$ cat src/rtl/gpib_acceptor_handshake.sv
// GPIB listener acceptor handshake: synchronises DAV/ATN/EOI, runs the NRFD/NDAC
// interlock, captures bytes into a show-ahead FIFO and flags a stuck-DAV timeout.
//
// state  | meaning
// IDLE   | lines released (nrfd=0, ndac=0); not listening or ATN active
// BUSY   | FIFO full, holding off the talker (nrfd=1, ndac=1)
// READY  | ready for data, waiting for DAV (nrfd=0, ndac=1)
// ACCEPT | byte captured, waiting for DAV release (nrfd=1, ndac=0)
module gpib_acceptor_handshake #(
   parameter int DATA_WIDTH     = 8,
   parameter int FIFO_DEPTH     = 16,
   parameter int TIMEOUT_CYCLES = 1024,
   parameter int SYNC_STAGES    = 2
) (
   input  logic                          clk,
   input  logic                          rst,
   input  logic                          listener_en,
   input  logic                          atn,
   input  logic                          dav,
   input  logic                          eoi,
   input  logic [DATA_WIDTH-1:0]         gpib_data,
   output logic                          nrfd_o,
   output logic                          ndac_o,
   input  logic                          rd_en,
   output logic [DATA_WIDTH-1:0]         rd_data,
   output logic                          rd_eoi,
   output logic                          empty,
   output logic                          full,
   output logic [$clog2(FIFO_DEPTH):0]   count,
   output logic                          timeout_err
);

   localparam int AW = $clog2(FIFO_DEPTH);
   localparam int CW = AW + 1;
   localparam int TW = $clog2(TIMEOUT_CYCLES);
   localparam logic [CW-1:0] FULL_LVL = CW'(FIFO_DEPTH);
   localparam logic [TW-1:0] TMR_LOAD = TW'(TIMEOUT_CYCLES - 1);

   typedef enum logic [1:0] {
      ST_IDLE   = 2'd0,
      ST_BUSY   = 2'd1,
      ST_READY  = 2'd2,
      ST_ACCEPT = 2'd3
   } state_t;

   logic [SYNC_STAGES-1:0] dav_sync_q, dav_sync_d;
   logic [SYNC_STAGES-1:0] atn_sync_q, atn_sync_d;
   logic [SYNC_STAGES-1:0] eoi_sync_q, eoi_sync_d;
   logic                   dav_s, atn_s, eoi_s, rx_ok;

   state_t                 state_q, state_d;
   logic                   nrfd_q, nrfd_d;
   logic                   ndac_q, ndac_d;
   logic                   tout_q, tout_d;
   logic [TW-1:0]          tmr_q, tmr_d;
   logic                   push, pop;

   logic [DATA_WIDTH:0]    mem_q [FIFO_DEPTH];
   logic [AW-1:0]          wr_ptr_q, wr_ptr_d;
   logic [AW-1:0]          rd_ptr_q, rd_ptr_d;
   logic [CW-1:0]          count_q, count_d;
   logic                   full_w, empty_w;

   always_comb begin
      dav_sync_d = {dav_sync_q[SYNC_STAGES-2:0], dav};
      atn_sync_d = {atn_sync_q[SYNC_STAGES-2:0], atn};
      eoi_sync_d = {eoi_sync_q[SYNC_STAGES-2:0], eoi};
   end

   assign dav_s   = dav_sync_q[SYNC_STAGES-1];
   assign atn_s   = atn_sync_q[SYNC_STAGES-1];
   assign eoi_s   = eoi_sync_q[SYNC_STAGES-1];
   assign rx_ok   = listener_en & ~atn_s;
   assign full_w  = (count_q == FULL_LVL);
   assign empty_w = (count_q == '0);

   // Handshake outputs are registered alongside the state so they change on the transition edge.
   always_comb begin
      state_d = state_q;
      nrfd_d  = nrfd_q;
      ndac_d  = ndac_q;
      tmr_d   = tmr_q;
      tout_d  = 1'b0;
      push    = 1'b0;
      unique case (state_q)
         ST_IDLE: begin
            if (rx_ok && !full_w) begin
               state_d = ST_READY;  nrfd_d = 1'b0; ndac_d = 1'b1;
            end else if (rx_ok) begin
               state_d = ST_BUSY;   nrfd_d = 1'b1; ndac_d = 1'b1;
            end
         end
         ST_BUSY: begin
            if (!rx_ok) begin
               state_d = ST_IDLE;   nrfd_d = 1'b0; ndac_d = 1'b0;
            end else if (!full_w) begin
               state_d = ST_READY;  nrfd_d = 1'b0; ndac_d = 1'b1;
            end
         end
         ST_READY: begin
            if (!rx_ok) begin
               state_d = ST_IDLE;   nrfd_d = 1'b0; ndac_d = 1'b0;
            end else if (dav_s) begin
               state_d = ST_ACCEPT; nrfd_d = 1'b1; ndac_d = 1'b0;
               push    = 1'b1;
               tmr_d   = TMR_LOAD;
            end
         end
         ST_ACCEPT: begin
            // rx_ok is only consulted after DAV releases so the talker's cycle always completes.
            if (!dav_s) begin
               if (rx_ok && !full_w) begin
                  state_d = ST_READY; nrfd_d = 1'b0; ndac_d = 1'b1;
               end else if (rx_ok) begin
                  state_d = ST_BUSY;  nrfd_d = 1'b1; ndac_d = 1'b1;
               end else begin
                  state_d = ST_IDLE;  nrfd_d = 1'b0; ndac_d = 1'b0;
               end
            end else if (tmr_q == '0) begin
               state_d = ST_IDLE;   nrfd_d = 1'b0; ndac_d = 1'b0;
               tout_d  = 1'b1;
            end else begin
               tmr_d = tmr_q - 1'b1;
            end
         end
      endcase
   end

   always_comb begin
      pop      = rd_en & ~empty_w;
      wr_ptr_d = push ? wr_ptr_q + 1'b1 : wr_ptr_q;
      rd_ptr_d = pop  ? rd_ptr_q + 1'b1 : rd_ptr_q;
      count_d  = count_q;
      unique case ({push, pop})
         2'b10:   count_d = count_q + 1'b1;
         2'b01:   count_d = count_q - 1'b1;
         default: count_d = count_q;
      endcase
   end

   always_ff @(posedge clk or posedge rst) begin
      if (rst) begin
         dav_sync_q <= '0;
         atn_sync_q <= '0;
         eoi_sync_q <= '0;
         state_q    <= ST_IDLE;
         nrfd_q     <= 1'b0;
         ndac_q     <= 1'b0;
         tout_q     <= 1'b0;
         tmr_q      <= '0;
         wr_ptr_q   <= '0;
         rd_ptr_q   <= '0;
         count_q    <= '0;
      end else begin
         dav_sync_q <= dav_sync_d;
         atn_sync_q <= atn_sync_d;
         eoi_sync_q <= eoi_sync_d;
         state_q    <= state_d;
         nrfd_q     <= nrfd_d;
         ndac_q     <= ndac_d;
         tout_q     <= tout_d;
         tmr_q      <= tmr_d;
         wr_ptr_q   <= wr_ptr_d;
         rd_ptr_q   <= rd_ptr_d;
         count_q    <= count_d;
      end
   end

   // Storage needs no reset: the head is masked to zero whenever the FIFO is empty.
   always_ff @(posedge clk) begin
      if (push) mem_q[wr_ptr_q] <= {eoi_s, gpib_data};
   end

   assign rd_data     = empty_w ? '0   : mem_q[rd_ptr_q][DATA_WIDTH-1:0];
   assign rd_eoi      = empty_w ? 1'b0 : mem_q[rd_ptr_q][DATA_WIDTH];
   assign empty       = empty_w;
   assign full        = full_w;
   assign count       = count_q;
   assign nrfd_o      = nrfd_q;
   assign ndac_o      = ndac_q;
   assign timeout_err = tout_q;

endmodule
$ cat config.mk
export PLATFORM = ihp-sg13g2
export DESIGN_NAME = gpib_acceptor_handshake
export DESIGN_NICKNAME = d
export VERILOG_FILES = /design/src/rtl/gpib_acceptor_handshake.sv
export SDC_FILE = /design/constraint.sdc
export NUM_CORES = 1
export LEC_CHECK = 0
export BUFFER_PORTS_ARGS = -buffer_cell sg13g2_buf_4
export CAP_MARGIN = 10
export CORE_MARGIN = 20
export CORE_UTILIZATION = 38
export DETAILED_ROUTE_END_ITERATION = 7
export SLEW_MARGIN = 20
export SYNTH_ARGS = -nofsm -noshare
export SYNTH_HDL_FRONTEND = slang
export SYNTH_SLANG_ARGS = --single-unit
$ cat constraint.sdc
create_clock -name clk -period 3.3 [get_ports clk]
set_input_delay 0.165 -clock clk [delete_from_list [all_inputs] [get_ports clk]]
set_output_delay 0.165 -clock clk [all_outputs]
set_load 0.01 [all_outputs]
==> flow_summary.ini, run 1 <==
[sta]
maxSlewViolCount = 0
fmax_mhz = 447
finalSetupViolations = 0
hold_viol = 0
drv_fanout = 1
slew_headroom_pct = 79.0
rsz0062_at_grt = no
fin_worst_skew_ns = 0.00748
period_needed_ns = 2.24
fin_setup_tns_ns = 0
tightest_slew_ns = 0.526
fin_crit_sh_pct = 67.8

[cells_and_area]
diodes = 0
num-fill-cells = 2170
drive_gt1_share_pct = 11.2
areaGrowthSynthToFinish_pct = 19.9
fin_nets = 825

[routing]
drt_first_pass_iters = 4
vias_per_cell = 6.01
first_iter_violations = 237
ant_nets = 0
metal3_length_um = 11900
route.detailed.drc = 0
routed_wl_um = 26300
wl_per_cell_um = 31.9
top_layer = Metal4
metal4_length_um = 273
via_count = 4944
drt-metal2-wl_um = 14100

[run_status]
violations = max-fanout violations
outcome = finished, violations left

[synthesis]
yosysSeqAreaShare_pct = 57.3
yosys-top-cells-area = dfrbpq_1 57%, mux2_1 18%, mux4_1 11%
yosysUniqueCellTypes = 35
yosysTopAreaCellShare_pct = 57.3
ys_ff_latch = 177
syn_area_um2 = 15100
ys_warn_count = 1
avgSynthCellArea_um2 = 26.1
synthCells = 579
yosysMostFrequentCell = dfrbpq_1
yosys_most_used_dff = dfrbpq_1
synth_common_cells = 177 x dfrbpq_1, 147 x mux2_1, 44 x mux4_1, 30 x buf_1, 22 x o21ai_1
yosysTopAreaCell = dfrbpq_1

[worst_setup_path]
cp.required_ns = 3.13
cp.arrival_ns = 2.07
end_kind = output pin
critical_path.max_fanout = 8
path_buf_inv = 3
crit_family = buffers and inverters
rr_worst_depth = 6
cp_common_cell = mux4_1
r2r_slack_ns = 1.38
slowest_delay_ns = 0.38
worst_r2r_endpoint = mem_q[3][5]
path_class = reg2out
r2r-start = atn_sync_q[1]
worstSetupStartpointType = flop
slowest_stage = buf_1
path_cells = buf_2 -> buf_1 -> mux4_1 -> mux4_1 -> nor2b_1 -> buf_4

[die]
num_rows = 52
io_pins = 34
fp.coreArea_um2 = 39200
die_x_um = 240
dieArea_um2 = 57400
tapCellCount = 0
start_util_pct = 38.7
die_y_um = 240

[clock_network]
htreeDepth = 5
cts_tree = done
clk_pin_slew_worst_paths_ns = 0.03
cts_root_buf = buf_8
ctsLongestPathBuffers = 3
cts_made_buffers = 49
post-cts-setup-buffers = 0
insertion_delay_ns = 0.37
clock_sinks = 177

[grt]
overflow = 0
grt_pass1_wl_um = 40500
grt_usage_pct = 6.24
grt_pass1_vias = 5429
grt_start_max_net_pins = 17
antenna_found_initial = 0

[run]
timing.max_cap.violations = 0

[placed_design]
place_hpwl_um = 19400
gp_congestion = 0.482
portBuffers = 33

[min_path]
min_path_type = in2async

[power]
p_leak_nw = 1440
p_per_area_nw_per_um2 = 378
peakVddDrop_uv = 5940
total_power_mw = 6.85
==> power breakdown <==
part,total (mW),switching (mW),internal [mW]
logic,1.27,0.432,0.838
registers,3.44,0.166,3.27
clock network,2.14,0.689,1.45
total,6.85,1.29,5.56
==> worst max-delay path by stage <==
stage	slack [ns]	to	start	depth (start not counted)
after floorplan	2.08	rd_data[2]	rd_ptr_q[0]	6
after global placement	1.46	rd_data[0]	rd_ptr_q[1]	7
after detailed placement	1.39	mem_q[6][2]	listener_en	7
after CTS	1.00	rd_data[1]	rd_ptr_q[1]	7
after global routing	0.87	rd_data[1]	rd_ptr_q[1]	7
final	1.06	rd_data[0]	rd_ptr_q[0]	6
==> through the flow <==
stage	area [um2]	cells	hold WS (ns)	setup slack, ns	util, %
after floorplan	16200	722	0.184	2.08	-
after global placement	16400	751	0.187	1.46	42.0
after detailed placement	16400	751	0.188	1.39	42.0
after CTS	18100	823	0.0770	1.00	46.3
after global routing	18100	823	0.0942	0.870	46.3
final	18100	823	0.101	1.06	46.3
==> worst reg2reg max path: cells and delay by family, from the launching register on <==
family | cells | stage delay (ns)
multiplexers | 1 | 0.21
flip-flops | 1 | 0.18
AND/OR/NAND/NOR | 4 | 1.14
buffers and inverters | 1 | 0.27
==> registers in the layout (all words and copies together), names as in the netlist, 2 cells and up <==
name and flops:
atn_sync_q 2, count 5, rd_ptr_q 4, dav_sync_q 2
wr_ptr_q 4, eoi_sync_q 2, state_q 2, mem_q 144
tmr_q 10
==> routing by layer <==
| layer | track usage (%) | up-vias |
|---|---|---|
| Metal5 | 0 | - |
| Metal4 | 0 | 0 |
| Metal3 | 10.1 | 49 |
| Metal2 | 15.4 | 2281 |
| Metal1 | - | 2614 |
==> cell type report <==
| class | count | area [um2] | area share [%] |
|---|---|---|---|
| repair buffers | 99 | 1030 | 5.69 |
| flip-flops and latches | 177 | 8670 | 47.8 |
| inverters | 13 | 72.6 | 0.400 |
| tie cells | 144 | 1050 | 5.76 |
| multi-input cells | 326 | 5740 | 31.6 |
| clock inverters | 15 | 81.6 | 0.450 |
| clock buffers | 49 | 1500 | 8.29 |
==> cell families after synthesis <==
| kind of cell | synth area share, % |
|---|---|
| AOI/OAI and AO/OA | 2.34 |
| other | 0.0480 |
| xor gates and xnor gates | 1.34 |
| muxes | 28.7 |
| and+or+nand+nor | 5.51 |
| buffers and inverters | 4.76 |
| DFF | 57.3 |
==> placed cells by master (no fill, tap or decap), types with 6 or more instances in the layout <==
master | Yosys | routed
nand3_1 | 8 | 8
nor2b_1 | 13 | 13
and2_1 | 6 | 6
mux2_1 | 147 | 147
xnor2_1 | 14 | 14
nor3_1 | 6 | 6
dlygate4sd3_1 | 0 | 8
buf_4 | 15 | 33
nand2_1 | 12 | 12
mux4_1 | 44 | 44
tiehi | 1 | 144
buf_8 | 4 | 33
dfrbpq_1 | 177 | 177
nor2_1 | 10 | 10
inv_1 | 12 | 27
buf_16 | 0 | 16
buf_1 | 30 | 57
o21ai_1 | 22 | 22
==> timing repair <==
| item | in CTS | in global routing |
|---|---|---|
| gates resized for setup | 0 | 0 |
| hold buffers | 8 | 0 |
| hold endpoints to repair | 14 | 0 |
No activity file was read; power rests on OpenSTA's default activity.
==> run 2: changes to the inputs <==
- clock period: 3.3 -> 2 ns (I/O delays scaled with it)
==> run 2 against run 1 <==
  * Highest routed layer unchanged
  * Clock-buffer cell count unchanged
  * Sequential share of layout area down 0.42 points
  * The run still ends with max-fanout violations unresolved
  * Setup slack worse by 0.84 ns
  * Total power up 66%
  * First-iteration DRC count up 4.6%
  * Sequential power up 66%
  * Worst hold slack worse by 0.062 ns
  * Clock skew down 0.0032 ns
  * Largest power group unchanged
  * Clock power up 66%
  * Non-clock buffer count up 13
  * Routed wire length up 2.1%
==> flow_summary.ini, run 2 (same netlist as run 1, synthesis figures left out) <==
[placed_design]
placed_area_um2 = 16600
place_hpwl_um = 19600
place_ws_ns = 0.268
dp_cells = 762
gp_congestion = 0.483
portBuffers = 33

[routing]
wl_per_cell_um = 32.1
drt_first_pass_iters = 4
first_iter_violations = 248
vias_per_cell = 6.04
via_count = 5048
ant_nets = 0
routed_wl_um = 26800
route.detailed.drc = 0

[clock_network]
clk_pin_slew_worst_paths_ns = 0.03
cts_root_buf = buf_8
cts_made_buffers = 49
insertion_delay_ns = 0.37
ctsLongestPathBuffers = 3
clock_sinks = 177
post-cts-setup-buffers = 0
htreeDepth = 5
cts_tree = done

[sta]
period_needed_ns = 1.78
timing.final.ws_setup_ns = 0.218
slew_headroom_pct = 83.6
hold_viol = 0
fin_worst_skew_ns = 0.00424
maxSlewViolCount = 0
hold_ws_ns = 0.0395
drv_fanout = 1
fin_setup_tns_ns = 0
tightest_slew_ns = 0.411
finalSetupViolations = 0
rsz0062_at_grt = no
fin_crit_sh_pct = 89.1
fmax_mhz = 561

[die]
die_x_um = 240
fp.coreArea_um2 = 39200
start_util_pct = 38.7
dieArea_um2 = 57400
die_y_um = 240
io_pins = 34
num_rows = 52
tapCellCount = 0

[worst_setup_path]
cp.required_ns = 1.90
path_class = reg2out
critical_path.max_fanout = 8
worstSetupStartpointType = flop
cp.arrival_ns = 1.68
end_kind = output pin

[cells_and_area]
fin_cells = 836
largest_reg_flops = 144
regMostFlops = mem_q
drive_gt1_share_pct = 12.1
layout_common_cells = 176 x dfrbpq_1, 147 x mux2_1, 144 x tiehi, 60 x buf_1, 44 x mux4_1
diodes = 0
areaGrowthSynthToFinish_pct = 21.0
fin_util_pct = 46.8
mostFrequentLayoutCell = dfrbpq_1
final_area_um2 = 18300
fin_nets = 838

[grt]
grt_start_max_net_pins = 17
overflow = 0
grt.busiest_layer = Metal2
use_metal3_pct = 10.3
antenna_found_initial = 0
grt_usage_pct = 6.36
grt_pass1_wl_um = 41500
use_metal4_pct = 0.0680
grt_util_metal2_pct = 15.7
grt_pass1_vias = 5546

[power]
p_per_area_nw_per_um2 = 621
total_power_mw = 11.4
p_leak_nw = 1430
peakVddDrop_uv = 7500

[run_status]
violations = max-fanout violations
outcome = finished, violations left

[run]
timing.max_cap.violations = 0

[min_path]
min_path_type = in2reg
==> run 2: cell types whose count changed in the layout (fill, tap and decap cells not counted), sizes merged <==
| cell | change |
|---|---|
| buf | +11 |
| dlygate4sd3 | +2 |
==> run 2: final timing paths <==
check                              startpoint             to  slack, ns  cells after the start
max in group asynchronous                 rst         ndac_o       1.43                      4
worst min-delay path                    rd_en       count[0]       0.04                      4
worst min register to register  eoi_sync_q[0]  eoi_sync_q[1]       0.19                      0
worst max register to register  atn_sync_q[1]   mem_q[11][6]       0.22                      6
min in group asynchronous                 rst       tmr_q[1]       0.13                      2
worst max-delay path              rd_ptr_q[0]     rd_data[4]       0.22                      6
==> run 2: timing repair <==
action / in CTS / in global routing
hold buffers: 10 / 0
setup endpoints to repair: 0 / 6
gates resized for setup: 0 / 2
endpoints found under the hold margin: 26 / 0
==> run 2: power by group <==
| part | switching, mW | internal (mW) |
|---|---|---|
| clock | 1.16 | 2.40 |
| combinational | 0.692 | 1.40 |
| sequential | 0.313 | 5.40 |
==> run 2: area by class of cell <==
class | count | area [um2]
timing repair buffer | 112 | 1200
clock inverter | 15 | 81.6
sequential | 177 | 8670
fill | 2145 | 20800
tie | 144 | 1050
multi-input combinational | 326 | 5740
clock buffer | 49 | 1500
inverter | 13 | 72.6
==> run 2: worst max-delay path, cell delays in order, from the launching register on <==
cell	delay, ns
dfrbpq_2	0.29
buf_1	0.18
buf_1	0.18
mux4_1	0.28
mux4_1	0.20
nor2b_1	0.08
buf_4	0.09
==> run 2: per-layer routing <==
layer | share of wire (%) | routed length (um)
Metal5 | 0 | 0
Metal4 | 1.2 | 324
Metal3 | 45 | 12000
Metal2 | 54 | 14500
==> run 3: changes to the inputs <==
- CORE_MARGIN: 20 -> default
- PLACE_DENSITY: default -> 0.58
==> run 3 against run 2 <==
  * Critical path type unchanged
  * Maximum frequency decreased by 4.7%
  * Final cell count unchanged
  * Routed wire length decreased by 3.7%
  * Die area decreased by 4.1%
  * Highest routed layer unchanged
  * Critical endpoint is now rd_data[5]
  * The run still ends with max-fanout violations unresolved
==> flow_summary.ini, run 3 (same netlist as run 1, synthesis figures left out) <==
[clock_network]
cts_made_buffers = 49
cts_tree = done
clk_pin_slew_worst_paths_ns = 0.03
htreeDepth = 5
insertion_delay_ns = 0.37
post-cts-setup-buffers = 0
ctsLongestPathBuffers = 3
cts_root_buf = buf_8
clock_sinks = 177

[power]
power_frac_comb_pct = 18.6
peakVddDrop_uv = 7930
p_per_area_nw_per_um2 = 620
p_sw_share_pct = 18.9
p_seq_share_pct = 50.2
p_sw_mw = 2.15
p_int_mw = 9.22
clkPwrFrac_pct = 31.3
p_leak_nw = 1430

[worst_setup_path]
cp_common_cell = mux4_1
r2r_slack_ns = 0.30
end_kind = output pin
cp.required_ns = 1.90
slowest_delay_ns = 0.36
rr_worst_depth = 6
path_cells = buf_2 -> buf_8 -> mux4_1 -> mux4_1 -> nor2b_1 -> buf_4
critical_path.max_fanout = 8
slowest_stage = dfrbpq_1
cp.arrival_ns = 1.77
path_class = reg2out
r2r-start = atn_sync_q[1]
worst_r2r_endpoint = mem_q[15][3]
worstSetupStartpointType = flop

[die]
die_y_um = 235
start_util_pct = 38.7
tapCellCount = 0
dieArea_um2 = 55000
fp.coreArea_um2 = 39200
io_pins = 34
die_x_um = 235
num_rows = 52

[sta]
timing.final.ws_setup_ns = 0.130
slew_headroom_pct = 86.1
tightest_slew_ns = 0.348
period_needed_ns = 1.87
hold_viol = 0
finalSetupViolations = 0
drv_fanout = 1
rsz0062_at_grt = no
fin_worst_skew_ns = 0.00843
maxSlewViolCount = 0
fmax_mhz = 535
fin_crit_sh_pct = 93.5
fin_setup_tns_ns = 0

[cells_and_area]
mostFrequentLayoutCell = dfrbpq_1
fin_cells = 836
fin_nets = 838
regMostFlops = mem_q
fin_util_pct = 46.8
multi_input_area_um2 = 5740
diodes = 0
layout_common_cells = 177 x dfrbpq_1, 147 x mux2_1, 144 x tiehi, 57 x buf_1, 44 x mux4_1
largest_reg_flops = 144
seqCellArea_um2 = 8670
drive_gt1_share_pct = 12.3
num-fill-cells = 2143
areaGrowthSynthToFinish_pct = 21.2

[placed_design]
dp_cells = 762
place_hpwl_um = 18900
portBuffers = 33
gp_congestion = 0.472
place_ws_ns = 0.299

[grt]
grt_pass1_vias = 5645
grt_pass1_wl_um = 40200
grt_usage_pct = 6.43
antenna_found_initial = 0
overflow = 0
grt_start_max_net_pins = 17

[run_status]
outcome = finished, violations left
violations = max-fanout violations

[routing]
routed_wl_um = 25800
drt_first_pass_iters = 4
metal3_length_um = 12200
route.detailed.drc = 0
wl_per_cell_um = 30.9
metal4_length_um = 222
vias_per_cell = 5.95
drt-metal2-wl_um = 13400
via_count = 4976
ant_nets = 0
first_iter_violations = 178

[min_path]
whs_endpoint = count[0]
min_path_cells = 4
holdCritStartpoint = rd_en
min_path_type = in2reg

[run]
timing.max_cap.violations = 0
## run 3: changes by cell type in the layout (fill, tap and decap cells not counted)
cell / before / now
buf_4: 37 / 34
dfrbpq_2: 1 / 0
buf_2: 4 / 7
dfrbpq_1: 176 / 177
buf_8: 34 / 37
buf_1: 60 / 57
## run 3: critical path, delay by kind of cell, from the launching register on
kind / cells / cell delay [ns]
mux: 2 / 0.47
buf+inv: 3 / 0.49
flops: 1 / 0.36
simple gates: 1 / 0.08
## run 3: layout make-up
class	instances	share of cell area (%)
Timing Repair Buffer	112	6.70
Inverter	13	0.396
Sequential cell	177	47.3
Tie cell	144	5.70
Multi-Input combinational cell	326	31.3
Clock inverter	15	0.445
Clock buffer	49	8.20
## run 3: timing repair
action | CTS | global route
resized for setup | 0 | 0
endpoints found under the hold margin | 20 | 0
hold buffers | 10 | 0
## run 3: metrics by stage
step | hold slack [ns] | instance area, um2 | total power [mW]
2_1_floorplan | 0.132 | 16200 | 7.35
3_3_place_gp | 0.193 | 16600 | 7.84
3_5_place_dp | 0.188 | 16600 | 7.87
4_1_cts | 0.00676 | 18300 | 11.4
5_1_grt | 0.0351 | 18300 | 11.8
6_report | 0.0252 | 18300 | 11.4
## run 3: how the worst max path moves through the flow
stage	from	cells past startpoint	end
after detailed placement	atn_sync_q[1]	6	mem_q[15][1]
after global placement	atn_sync_q[1]	6	mem_q[13][3]
after CTS	rd_ptr_q[0]	6	rd_data[5]
final	rd_ptr_q[0]	6	rd_data[5]
after global routing	rd_ptr_q[0]	6	rd_data[5]
after floorplan	state_q[1]	8	mem_q[7][0]
## run 3: power by group through the flow
stage | clock, mW | combinational, mW | sequential [mW]
floorplan | 0 | 1.78 | 5.56
global placement | 0 | 2.10 | 5.74
detailed placement | 0 | 2.12 | 5.75
CTS | 3.60 | 2.14 | 5.71
global route | 3.75 | 2.25 | 5.75
finish | 3.55 | 2.11 | 5.70
## run 3: metal layers
metal	global-route usage [%]	part of all wire, %
Metal5	0	0
Metal4	0.0316	0.86
Metal3	11.0	47
Metal2	15.0	52
